[src/rtl/svreal_mac_mod.sv]
// -----------------------------------------------------------------------------
// svreal_mac_mod
//   Pipelined fixed-point multiply-accumulate over svreal-format operands.
//   Each batch takes `len` valid (a, b) pairs, forms their dot product in a
//   guarded accumulator aligned to the output exponent, and emits one
//   registered svreal significand per batch.
//
//   Stage S1 registers the raw product. Between S1 and S2 the product is
//   shifted from exponent (a_exponent + b_exponent) to c_exponent and
//   clamped into the accumulator. Stage S2 accumulates and, on the last pair
//   of a batch, fits the sum into c_significand_width bits.
//
// Ports
//   clk, rst_n      : rising-edge clock, asynchronous active-low reset
//   cke             : clock enable; every register holds while low
//   clear           : synchronous batch abort (acts even when cke is low)
//   in_valid        : a/b pair valid this cycle
//   a_significand   : signed significand of a      (a_significand_width)
//   a_exponent      : signed exponent of a         (16, quasi-static)
//   b_significand   : signed significand of b      (b_significand_width)
//   b_exponent      : signed exponent of b         (16, quasi-static)
//   c_exponent      : signed exponent of result    (16, quasi-static)
//   c_significand   : registered signed result     (c_significand_width)
//   out_valid       : one-cycle result pulse
//   overflow        : overflow qualifier for the current result
// -----------------------------------------------------------------------------
module svreal_mac_mod #(
  parameter int a_significand_width = 8,
  parameter int b_significand_width = 8,
  parameter int c_significand_width = 16,
  parameter int guard_bits          = 4,
  parameter int len                 = 4,
  parameter bit saturate            = 1'b1
) (
  input  logic                                  clk,
  input  logic                                  rst_n,
  input  logic                                  cke,
  input  logic                                  clear,
  input  logic                                  in_valid,
  input  logic signed [a_significand_width-1:0] a_significand,
  input  logic signed [15:0]                    a_exponent,
  input  logic signed [b_significand_width-1:0] b_significand,
  input  logic signed [15:0]                    b_exponent,
  input  logic signed [15:0]                    c_exponent,
  output logic signed [c_significand_width-1:0] c_significand,
  output logic                                  out_valid,
  output logic                                  overflow
);

  localparam int P_W    = a_significand_width + b_significand_width;
  localparam int C_W    = c_significand_width;
  localparam int ACC_W  = c_significand_width + guard_bits;
  // Wide enough to hold the product shifted left by up to ACC_W without loss.
  localparam int WIDE_W = ACC_W + P_W + 1;
  localparam int CNT_W  = (len > 1) ? $clog2(len) : 1;

  // State
  logic signed [P_W-1:0]   p_q,         p_d;
  logic                    p_valid_q,   p_valid_d;
  logic [CNT_W-1:0]        cnt_q,       cnt_d;
  logic signed [ACC_W-1:0] acc_q,       acc_d;
  logic                    sticky_q,    sticky_d;
  logic signed [C_W-1:0]   c_sig_q,     c_sig_d;
  logic                    out_valid_q, out_valid_d;
  logic                    overflow_q,  overflow_d;

  // Alignment
  logic signed [17:0]       shift_s;
  logic [17:0]              shift_r;
  logic                     big_shift;
  logic signed [WIDE_W-1:0] p_wide;
  logic signed [WIDE_W-1:0] shifted;
  logic                     acc_fits;
  logic signed [ACC_W-1:0]  aligned;
  logic                     aligned_ovf;

  // Accumulate and output fit
  logic                    first_pair;
  logic                    batch_end;
  logic signed [ACC_W:0]   sum_wide;
  logic                    sum_ovf;
  logic signed [ACC_W-1:0] sum_sat;
  logic                    fit_ovf;
  logic signed [C_W-1:0]   fit_val;
  logic                    pair_ovf;

  // Exponent difference: 18 bits cover the full range of a + b - c.
  assign shift_s = {{2{a_exponent[15]}}, a_exponent}
                 + {{2{b_exponent[15]}}, b_exponent}
                 - {{2{c_exponent[15]}}, c_exponent};

  always_comb begin
    // NOTE: every signal written here gets a default first so no latch is inferred.
    p_wide    = {{(WIDE_W-P_W){p_q[P_W-1]}}, p_q};
    shift_r   = '0;
    big_shift = 1'b0;
    shifted   = p_wide;
    if (!shift_s[17]) begin
      // Any left shift past ACC_W cannot fit unless the product is zero.
      if (shift_s > $signed(18'(ACC_W))) big_shift = 1'b1;
      else                               shifted   = p_wide <<< shift_s;
    end else begin
      shift_r = -shift_s;
      // Arithmetic right shift floors toward -inf; far shifts leave only sign.
      if (shift_r >= 18'(WIDE_W)) shifted = {WIDE_W{p_q[P_W-1]}};
      else                        shifted = p_wide >>> shift_r;
    end
    acc_fits    = (&shifted[WIDE_W-1:ACC_W-1]) | ~(|shifted[WIDE_W-1:ACC_W-1]);
    aligned_ovf = big_shift ? (p_q != '0) : ~acc_fits;
    aligned     = aligned_ovf ? {p_q[P_W-1], {(ACC_W-1){~p_q[P_W-1]}}}
                              : shifted[ACC_W-1:0];
  end

  always_comb begin
    first_pair = (cnt_q == '0);
    batch_end  = p_valid_q && (cnt_q == CNT_W'(len - 1));

    // One bit wider than acc so a single add can never wrap silently.
    sum_wide = first_pair ? {aligned[ACC_W-1], aligned}
                          : {acc_q[ACC_W-1], acc_q} + {aligned[ACC_W-1], aligned};
    sum_ovf  = sum_wide[ACC_W] ^ sum_wide[ACC_W-1];
    sum_sat  = sum_ovf ? {sum_wide[ACC_W], {(ACC_W-1){~sum_wide[ACC_W]}}}
                       : sum_wide[ACC_W-1:0];

    fit_ovf  = ~((&sum_sat[ACC_W-1:C_W-1]) | ~(|sum_sat[ACC_W-1:C_W-1]));
    if (fit_ovf && saturate) fit_val = {sum_sat[ACC_W-1], {(C_W-1){~sum_sat[ACC_W-1]}}};
    else                     fit_val = sum_sat[C_W-1:0];

    pair_ovf = aligned_ovf | sum_ovf;
  end

  always_comb begin
    p_d         = p_q;
    p_valid_d   = p_valid_q;
    cnt_d       = cnt_q;
    acc_d       = acc_q;
    sticky_d    = sticky_q;
    c_sig_d     = c_sig_q;
    out_valid_d = out_valid_q;
    overflow_d  = overflow_q;

    if (clear) begin
      // Abort wins over cke and batch end; the last result stays visible.
      p_valid_d   = 1'b0;
      cnt_d       = '0;
      acc_d       = '0;
      sticky_d    = 1'b0;
      out_valid_d = 1'b0;
    end else if (cke) begin
      p_d         = P_W'(a_significand) * P_W'(b_significand);
      p_valid_d   = in_valid;
      out_valid_d = 1'b0;
      if (p_valid_q) begin
        acc_d    = sum_sat;
        // The flag restarts on the first pair of each batch.
        sticky_d = (first_pair ? 1'b0 : sticky_q) | pair_ovf;
        if (batch_end) begin
          cnt_d       = '0;
          sticky_d    = 1'b0;
          c_sig_d     = fit_val;
          out_valid_d = 1'b1;
          overflow_d  = (first_pair ? 1'b0 : sticky_q) | pair_ovf | fit_ovf;
        end else begin
          cnt_d = cnt_q + CNT_W'(1);
        end
      end
    end
  end

  always_ff @(posedge clk or negedge rst_n) begin
    // NOTE: clocked state uses non-blocking assignments so every flop samples pre-edge values.
    if (!rst_n) begin
      p_q         <= '0;
      p_valid_q   <= 1'b0;
      cnt_q       <= '0;
      acc_q       <= '0;
      sticky_q    <= 1'b0;
      c_sig_q     <= '0;
      out_valid_q <= 1'b0;
      overflow_q  <= 1'b0;
    end else begin
      p_q         <= p_d;
      p_valid_q   <= p_valid_d;
      cnt_q       <= cnt_d;
      acc_q       <= acc_d;
      sticky_q    <= sticky_d;
      c_sig_q     <= c_sig_d;
      out_valid_q <= out_valid_d;
      overflow_q  <= overflow_d;
    end
  end

  assign c_significand = c_sig_q;
  assign out_valid     = out_valid_q;
  assign overflow      = overflow_q;

endmodule

[config.mk]
export PLATFORM = asap7
export DESIGN_NAME = svreal_mac_mod
export DESIGN_NICKNAME = d
export VERILOG_FILES = /design/src/rtl/svreal_mac_mod.sv
export SDC_FILE = /design/constraint.sdc
export NUM_CORES = 1
export LEC_CHECK = 0
export BUFFER_PORTS_ARGS = -buffer_cell BUFx2_ASAP7_75t_R
export CAP_MARGIN = 10
export CORE_MARGIN = 1
export CORE_UTILIZATION = 50
export CORNER = WC
export CTS_CLUSTER_DIAMETER = 15
export DETAILED_ROUTE_END_ITERATION = 8
export PLACE_DENSITY = 0.73
export SETUP_SLACK_MARGIN = 2.0
export SYNTH_ARGS = -nofsm -noshare
export SYNTH_HDL_FRONTEND = slang
export SYNTH_SLANG_ARGS = --single-unit
[constraint.sdc]
# times in ps, capacitances in fF
create_clock -name clk -period 2570 [get_ports clk]
set_input_delay 257 -clock clk [delete_from_list [all_inputs] [get_ports clk]]
set_output_delay 257 -clock clk [all_outputs]
set_load 1 [all_outputs]
==> results of run 1 <==
==> worst max-delay path: cells and delay by family <==
family                   cells  cell delay [ps]
AND/OR/NAND/NOR             12              740
AO/OA/AOI/OAI               11              537
XOR/XNOR                     2              164
adder cells (fa/ha/maj)      5              495
buffers and inverters        6              297
==> routing by layer <==
layer	GRT usage (%)	up-vias	share of wire [%]
M1	-	5341	-
M2	26.4	8076	33
M3	25.2	1226	52
M4	2.71	130	12
M5	1.89	2	2.3
M6	0	0	0.024
M7	0	-	0
==> report_power, final <==
part	leakage (nW)	switching, W	total (W)	internal (W)
sequential	140	0.00000750	0.0000293	0.0000216
combinational	1730	0.000132	0.000241	0.000108
clock	31.1	0.00000786	0.0000171	0.00000916
total	1900	0.000147	0.000288	0.000139
==> cell usage in the layout (no fill, tap or decap), types with 4 or more instances in the layout <==
cell type	netlist	routed
INVx1	191	190
AND2x2	146	146
AO21x1	118	118
BUFx2	88	99
OR3x1	96	96
NAND2x1	89	89
OA21x2	79	79
XNOR2x2	77	77
FAx1	68	68
DFFASRHQNx1	58	58
TIEHIx1	1	58
NOR2x1	48	48
AND3x1	45	45
OA211x2	45	45
OR2x2	43	43
AOI21x1	42	42
XOR2x2	33	33
OR4x1	31	31
MAJx2	29	29
OAI22x1	26	26
OAI21x1	25	25
AND4x1	19	19
AOI211x1	19	19
OR5x1	18	18
AO32x1	11	11
AOI221x1	11	11
AND5x1	10	10
OA22x2	10	10
NAND3x1	9	9
BUFx4	0	9
AO22x1	8	8
OA31x2	8	8
AOI22x1	7	7
OA33x2	7	7
AO221x1	6	6
AO211x2	6	6
NOR3x1	4	4
==> flip-flops by register name, indices dropped and copies added, names as in the netlist <==
name,count
overflow,1
cnt_q,2
acc_q,20
p_valid_q,1
p_q,16
c_significand,16
sticky_q,1
out_valid,1
==> final cells by class <==
class	instances	area share (%)
multi-input combinational	1205	75.2
tie	58	1.37
tap	138	2.17
clock buffer	13	0.848
clock inverter	3	0.126
timing repair buffer	100	3.94
sequential	58	11.8
inverter	191	4.51
==> cell families after synthesis <==
group           Yosys count
fa+ha+maj                97
xor+xnor                112
compound gates          434
flops                    58
other cells               1
buf+inv                 288
simple gates            562
==> worst min-delay path by stage <==
stage | startpoint | end | slack (ps) | cells past startpoint
finish | overflow$_DFFE_PN0P_ | overflow$_DFFE_PN0P_ | 86 | 1
global route | overflow$_DFFE_PN0P_ | overflow$_DFFE_PN0P_ | 90 | 1
CTS | overflow$_DFFE_PN0P_ | overflow$_DFFE_PN0P_ | 85 | 1
detailed placement | overflow$_DFFE_PN0P_ | overflow$_DFFE_PN0P_ | 83 | 1
global placement | overflow$_DFFE_PN0P_ | overflow$_DFFE_PN0P_ | 86 | 1
floorplan | overflow$_DFFE_PN0P_ | overflow$_DFFE_PN0P_ | 80 | 1
==> through the flow <==
step / worst slack [ps] / instances / utilization [%]
after floorplan: 315 / 1609 / -
after detailed placement: 58.6 / 1750 / 52.5
after global placement: 103 / 1750 / 52.5
after CTS: 151 / 1766 / 53.0
final: 113 / 1766 / 53.0
after global routing: 37.9 / 1766 / 53.0
==> impl_metrics.csv, run 1 <==
group,metric,value,unit
critical_path,rrSetupSlack,632,ps
critical_path,startpoint,"b_exponent[1]",
sta,setup_viol,0,
critical_path,cp_slowest_cell,"FAx1",
power_and_ir_drop,irDropWorstVdd,0.563,mV
floorplanning,initial_core_util,50.7,%
routing,wl_m2,1410,microns
power_and_ir_drop,power.density,1550,nW/um^2
synthesis,synth.distinct_cells,47,
power_and_ir_drop,leakage,1900,nW
cts,cts.repair.resized,0,
sta,tightest_slew,259,ps
power_and_ir_drop,power,0.000288,W
global_route,grt_overflow,0,
hold_path,hold_path_class,"reg2reg",
cts,clock-sinks,58,
critical_path,reg2reg_depth,29,
routing,wl_m3,2200,microns
cts,tritoncts,"done",
sta,fmax,0.407,GHz
floorplanning,fp.dieW,20.8,microns
synthesis,syn_area_per_cell,0.114,sq um
synthesis,synth_seq_cells,58,
critical_path,required,2622,ps
sta,grt_setup_unrepaired,"false",
synthesis,async_flop_share,100,%
routing,postRouteWirelength,4230,microns
synthesis,yosys.area.top_type,"DFFASRHQNx1",
sta,min_period_over_period,95.6,%
synthesis,syn-instance-count,1552,
cts,root_buffer,"BUFx4",
critical_path,cp-endpoint,"c_significand[8]$_DFFE_PN0P_",
routing,drtIter0Drc,458,
sta,tns,0,ps
critical_path,rr_endpoint,"c_significand[8]$_DFFE_PN0P_",
synthesis,synth_compound_area_share,29.2,%
synthesis,yosysMostFrequentCell,"INVx1",
floorplanning,ioPinCount,87,
routing,drc,0,
synthesis,ys.flop_type,"DFFASRHQNx1",
finish,final_cell_area,186,sq um
global_route,track_usage,11.7,%
finish,fill_cells,1871,
critical_path,r2r_start,"p_q[13]$_DFFE_PN0P_",
cts,clk_pin_slew_worst_paths,32,ps
synthesis,ys_top_cells_by_count,"INVx1, AND2x2, AO21x1, OR3x1, NAND2x1",
synthesis,syn_area,177,sq um
place,port_buffers,86,
synthesis,ys_warn_count,1,
flow_run,cap_violations,0,
synthesis,synth_comb_area_leader,"simple AND/OR/NAND/NOR gates",
finish,layout-drive-gt1-share,37.5,%
finish,fin_nets,1760,
critical_path,cpMostUsedCell,"INVx1",
synthesis,synth_simple_gate_area_share,29.4,%
cts,cts_buffer_depth,2,
routing,vias,14800,
cts,ctsHtreeMaxLevel,3,
routing,wl_per_cell,2.40,microns
floorplanning,rows,69,
sta,slew_violations,0,
global_route,grt_pass1_wl,6670,microns
place,place_area,184,sq um
floorplanning,die-height,20.8,microns
floorplanning,die_area,434,sq um
critical_path,arrival,2509,ps
critical_path,critPathMaxFanout,27,
sta,period_needed,2457,ps
critical_path,end_kind,"flip-flop",
run_status,status,"complete, no violations",
global_route,grt_pass1_vias,13200,
floorplanning,core_area,350,sq um
sta,holdWs,86.0,ps
synthesis,synth_top_area_share,12.4,%
place,gp_congestion,0.685,
critical_path,start_kind,"input pin",
routing,dr.pass1.iters,5,
sta,skew,6.89,ps
critical_path,critPathMaxStageDelay,177,ps
place,place_hpwl,3460,microns
synthesis,yosys.area_share.adder,9.97,%
critical_path,crit_type,"in2reg",
routing,vias_per_cell,8.37,
cts,cts_hold_repair.buffers,0,
cts,clock_latency,91,ps
finish,regArea,22.0,sq um
synthesis,yosys-top-cells-area,"DFFASRHQNx1, FAx1, AND2x2",
cts,cts_setup_buffers,0,
finish,area_growth,4.63,%
finish,multi_input_area,140,sq um
synthesis,ys_seq_area_share,12.4,%
synthesis,synth_xor_area_share,10.1,%
sta,slew_headroom,18.9,%
cts,numCtsBuffers,9,
finish,antennaDiodeCount,0,
routing,ant_nets,0,
sta,final-hold-violation-count,0,
global_route,grt_max_degree,34,
routing,m4_length,528,microns
(Power assumes the default switching activity.)
==> run 2, diff against run 1 <==
--- a/config.mk
+++ b/config.mk
@@ -7,6 +7,7 @@
 export LEC_CHECK = 0
 export BUFFER_PORTS_ARGS = -buffer_cell BUFx2_ASAP7_75t_R
 export CAP_MARGIN = 10
+export CORE_ASPECT_RATIO = 0.75
 export CORE_MARGIN = 1
 export CORE_UTILIZATION = 50
 export CORNER = WC
==> constraint.sdc (replaced) <==
# times in ps, capacitances in fF
create_clock -name clk -period 2570 [get_ports clk]
set_input_delay 257 -clock clk [delete_from_list [all_inputs] [get_ports clk]]
set_output_delay 257 -clock clk [all_outputs]
set_load 10 [all_outputs]
==> run 2 against run 1 <==
Against the previous run: power is 1.7% higher; routed wire length is 1.5% higher; combinational power hardly changed; via count is 0.48% lower; flip-flop and latch count stayed put; sequential share of layout area hardly changed; core utilization is 0.20 points lower; critical path type unchanged; largest power group unchanged.
==> impl_metrics.csv, run 2 (same netlist as run 1, synthesis figures left out) <==
group,metric,value,unit
global_route,grt_pass1_wl,6710,microns
sta,final-hold-violation-count,0,
cts,cts_setup_buffers,0,
finish,multi_input_area,140,sq um
critical_path,cp_slowest_cell,"FAx1",
floorplanning,rows,60,
finish,area_growth,4.72,%
finish,regArea,22.0,sq um
floorplanning,fp.dieW,23.8,microns
cts,cts_hold_repair.buffers,0,
cts,ctsHtreeMaxLevel,3,
routing,m4_length,709,microns
critical_path,required,2613,ps
floorplanning,die-height,18.3,microns
finish,final_cell_area,186,sq um
place,place_area,183,sq um
finish,fill_cells,1863,
run_status,status,"complete, no violations",
finish,final_cell_mix,"INVx1, AND2x2, AO21x1, BUFx2, OR3x1",
finish,layout-drive-gt1-share,37.5,%
global_route,track_usage,11.7,%
routing,wl_m3,1900,microns
floorplanning,initial_core_util,50.5,%
routing,vias_per_cell,8.41,
floorplanning,ioPinCount,87,
finish,top_register,"acc_q",
global_route,grt_overflow,0,
cts,root_buffer,"BUFx8",
finish,antennaDiodeCount,0,
sta,slew_headroom,26.5,%
critical_path,arrival,2538,ps
finish,largest_reg_flops,20,
cts,clock-sinks,58,
critical_path,critPathMaxFanout,27,
sta,setup_viol,0,
routing,ant_nets,0,
critical_path,start_kind,"input pin",
routing,drc,0,
routing,postRouteWirelength,4300,microns
global_route,grt_pass1_vias,13000,
place,dp_slack,32.9,ps
routing,vias,14700,
finish,fin_util,52.8,%
place,place_hpwl,3490,microns
sta,min_period_over_period,97.1,%
routing,dr.pass1.iters,4,
hold_path,hold_path_class,"reg2reg",
power_and_ir_drop,irDropWorstVdd,0.710,mV
cts,clock_latency,81,ps
floorplanning,die_area,435,sq um
sta,tns,0,ps
sta,skew,6.16,ps
cts,cts.repair.resized,0,
critical_path,crit_type,"in2reg",
critical_path,critPathMaxStageDelay,184,ps
finish,final_common_cell,"INVx1",
critical_path,end_kind,"flip-flop",
cts,cts_buffer_depth,2,
cts,numCtsBuffers,9,
floorplanning,core_area,352,sq um
global_route,grt_max_degree,33,
sta,setup_ws,74.7,ps
routing,drtIter0Drc,462,
place,port_buffers,86,
cts,tritoncts,"done",
critical_path,cpMostUsedCell,"OR5x1",
sta,fmax,0.401,GHz
sta,tightest_slew,235,ps
power_and_ir_drop,leakage,1910,nW
sta,period_needed,2495,ps
power_and_ir_drop,power.density,1580,nW/um^2
cts,clk_pin_slew_worst_paths,23,ps
sta,grt_setup_unrepaired,"false",
routing,wl_m2,1590,microns
routing,wl_per_cell,2.46,microns
sta,slew_violations,0,
place,gp_congestion,0.683,
sta,holdWs,83.7,ps
finish,fin_nets,1761,
flow_run,cap_violations,0,
==> run 2: final timing paths <==
path / start / end / slack (ps) / cells past startpoint
max in group asynchronous: rst_n / p_q[1]$_DFFE_PN0P_ / 2201 / 2
setup reg to reg: p_q[13]$_DFFE_PN0P_ / c_significand[5]$_DFFE_PN0P_ / 616 / 29
min in group asynchronous: rst_n / c_significand[14]$_DFFE_PN0P_ / 191 / 1
setup / recovery: b_exponent[1] / c_significand[5]$_DFFE_PN0P_ / 75 / 36
hold / removal: overflow$_DFFE_PN0P_ / overflow$_DFFE_PN0P_ / 84 / 1
hold reg to reg: overflow$_DFFE_PN0P_ / overflow$_DFFE_PN0P_ / 84 / 1
==> run 2: final cells by class <==
type	count	area share, %
Sequential cell	58	11.8
Timing Repair Buffer	101	3.97
Clock inverter	7	0.455
Multi-Input combinational cell	1205	75.1
Tap cell	120	1.88
Tie cell	58	1.37
Clock buffer	9	0.848
Inverter	191	4.50
==> run 2: report_power, final <==
part	total (W)	internal [W]	switching [W]
sequential	0.0000288	0.0000217	0.00000699
combinational	0.000243	0.000108	0.000134
clock	0.0000204	0.0000105	0.00000987
total	0.000293	0.000140	0.000151
==> run 2: critical path, delay by kind of cell <==
| family | cells | cell delay, ps |
|---|---|---|
| buf+inv | 5 | 210 |
| xor+xnor | 2 | 90 |
| simple gates | 13 | 864 |
| compound gates | 11 | 600 |
| fa+ha+maj | 5 | 498 |
==> run 2: per-layer routing <==
| metal | part of all wire (%) | track usage [%] | vias up |
|---|---|---|---|
| M1 | - | - | 5344 |
| M2 | 37 | 30.2 | 7937 |
| M3 | 44 | 20.4 | 1302 |
| M4 | 17 | 5.18 | 113 |
| M5 | 2.3 | 2.12 | 6 |
| M6 | 0.070 | 0 | 2 |
| M7 | 0 | 0.0257 | - |
==> run 2: per-stage QoR <==
step	power, W	cells
after floorplan	0.000243	1609
after global placement	0.000267	1733
after detailed placement	0.000268	1733
after CTS	0.000289	1749
after global routing	0.000303	1749
final	0.000293	1749
==> run 3, diff against run 2 <==
--- a/config.mk
+++ b/config.mk
@@ -9,11 +9,11 @@
 export CAP_MARGIN = 10
 export CORE_ASPECT_RATIO = 0.75
 export CORE_MARGIN = 1
-export CORE_UTILIZATION = 50
+export CORE_UTILIZATION = 55
 export CORNER = WC
 export CTS_CLUSTER_DIAMETER = 15
 export DETAILED_ROUTE_END_ITERATION = 8
-export PLACE_DENSITY = 0.73
+export PLACE_DENSITY = 0.78
 export SETUP_SLACK_MARGIN = 2.0
 export SYNTH_ARGS = -nofsm -noshare
 export SYNTH_HDL_FRONTEND = slang
==> run 3 against run 2 <==
Against the previous run: die area is 8.2% lower; register-to-register slack better by 51 ps; critical path depth stayed put.
==> impl_metrics.csv, run 3 (same netlist as run 1, synthesis figures left out) <==
group,metric,value,unit
run_status,status,"complete, no violations",
routing,dr.pass1.iters,4,
critical_path,path_depth,36,
finish,final_cell_mix,"INVx1, AND2x2, AO21x1, BUFx2, OR3x1",
sta,setup_viol,0,
sta,period_needed,2426,ps
routing,drtIter0Drc,502,
finish,regArea,22.0,sq um
sta,min_period_over_period,94.4,%
cts,cts_hold_repair.buffers,0,
finish,top_register,"acc_q",
sta,tns,0,ps
power_and_ir_drop,power.density,1570,nW/um^2
critical_path,reg2reg_depth,30,
global_route,grt_overflow,0,
floorplanning,die-height,17.6,microns
critical_path,required,2629,ps
hold_path,hold_path_class,"reg2reg",
critical_path,cpMostUsedCell,"INVx1",
critical_path,end_kind,"flip-flop",
finish,layout-drive-gt1-share,37.6,%
power_and_ir_drop,leakage,1900,nW
floorplanning,ioPinCount,87,
sta,skew,7.18,ps
routing,vias_per_cell,8.50,
cts,cts_buffer_depth,2,
critical_path,critPathMaxFanout,27,
global_route,track_usage,12.9,%
finish,largest_reg_flops,20,
cts,root_buffer,"BUFx4",
sta,tightest_slew,243,ps
power_and_ir_drop,irDropWorstVdd,0.665,mV
finish,area_growth,4.40,%
place,place_hpwl,3480,microns
critical_path,start_kind,"input pin",
routing,wl_per_cell,2.46,microns
sta,slew_violations,0,
critical_path,critPathMaxStageDelay,169,ps
floorplanning,initial_core_util,55.7,%
critical_path,cp_slowest_cell,"FAx1",
finish,multi_input_area,140,sq um
cts,ctsHtreeMaxLevel,3,
cts,clock_latency,97,ps
sta,final-hold-violation-count,0,
cts,clk_pin_slew_worst_paths,33,ps
floorplanning,core_area,318,sq um
finish,fin_nets,1763,
critical_path,crit_type,"in2reg",
finish,final_common_cell,"INVx1",
place,port_buffers,86,
cts,numCtsBuffers,9,
critical_path,rr_endpoint,"c_significand[3]$_DFFE_PN0P_",
global_route,grt_pass1_vias,13000,
global_route,grt_pass1_wl,6660,microns
critical_path,crit_buf_inv,6,
routing,ant_nets,0,
floorplanning,die_area,399,sq um
cts,cts_setup_buffers,0,
hold_path,worstHoldStart,"overflow$_DFFE_PN0P_",
flow_run,cap_violations,0,
hold_path,hold-path-cell-count,1,
sta,slew_headroom,24.1,%
cts,tritoncts,"done",
sta,fmax,0.412,GHz
sta,grt_setup_unrepaired,"false",
floorplanning,rows,57,
cts,clock-sinks,58,
critical_path,r2r_start,"p_q[9]$_DFFE_PN0P_",
floorplanning,fp.dieW,22.7,microns
critical_path,rrSetupSlack,667,ps
finish,antennaDiodeCount,0,
routing,drc,0,
critical_path,arrival,2486,ps
place,gp_congestion,0.690,
hold_path,min_to,"overflow$_DFFE_PN0P_",
routing,postRouteWirelength,4290,microns
routing,vias,14800,
finish,fill_cells,1761,
cts,cts.repair.resized,0,
critical_path,path_delay_family,"simple AND/OR/NAND/NOR gates",
power_and_ir_drop,power,0.000291,W
global_route,grt_max_degree,33,
run 3: cell count changes in the layout (fill, tap and decap cells not counted), sizes merged:
cell	delta
INV	-2
BUF	+5
CKINVDC	-1
run 3: worst max path at each step:
stage                       start  slack (ps)                            end
finish              b_exponent[1]         144   c_significand[3]$_DFFE_PN0P_
global route        b_exponent[1]          77   c_significand[5]$_DFFE_PN0P_
CTS                 b_exponent[1]         191   c_significand[3]$_DFFE_PN0P_
detailed placement  b_exponent[1]          89   c_significand[4]$_DFFE_PN0P_
global placement    b_exponent[1]         146   c_significand[4]$_DFFE_PN0P_
floorplan           b_exponent[1]         315  c_significand[13]$_DFFE_PN0P_
run 3: through the flow:
stage	area [sq um]	utilization (%)	hold WS (ps)	instances	worst slack [ps]
floorplan	180	-	80.4	1609	315
global placement	183	57.6	83.8	1729	146
detailed placement	183	57.6	86.1	1729	89.3
CTS	185	58.2	85.8	1745	191
global route	185	58.2	87.4	1745	76.8
finish	185	58.2	86.3	1745	144
run 3: area by class of cell:
type,instances,share of cell area (%)
tie cells,58,1.37
multi-input cells,1205,75.4
clock buffers,12,0.811
inverters,191,4.52
well taps,114,1.79
repair buffers,103,4.06
clock inverters,4,0.205
flip-flops and latches,58,11.9
run 3: per-layer routing:
metal,vias up,wire (microns),track usage (%),part of all wire [%]
M5,24,103,1.85,2.4
M3,1318,1900,22.9,44
M1,5353,-,-,-
M7,-,0,0,0
M6,0,15,0.0157,0.35
M4,167,735,5.96,17
M2,7963,1540,32.7,36
run 3: report_power, final:
part           internal [W]  total [W]  switching, W
Combinational      0.000108   0.000244      0.000134
Clock            0.00000916  0.0000182    0.00000900
Sequential        0.0000216  0.0000289    0.00000716
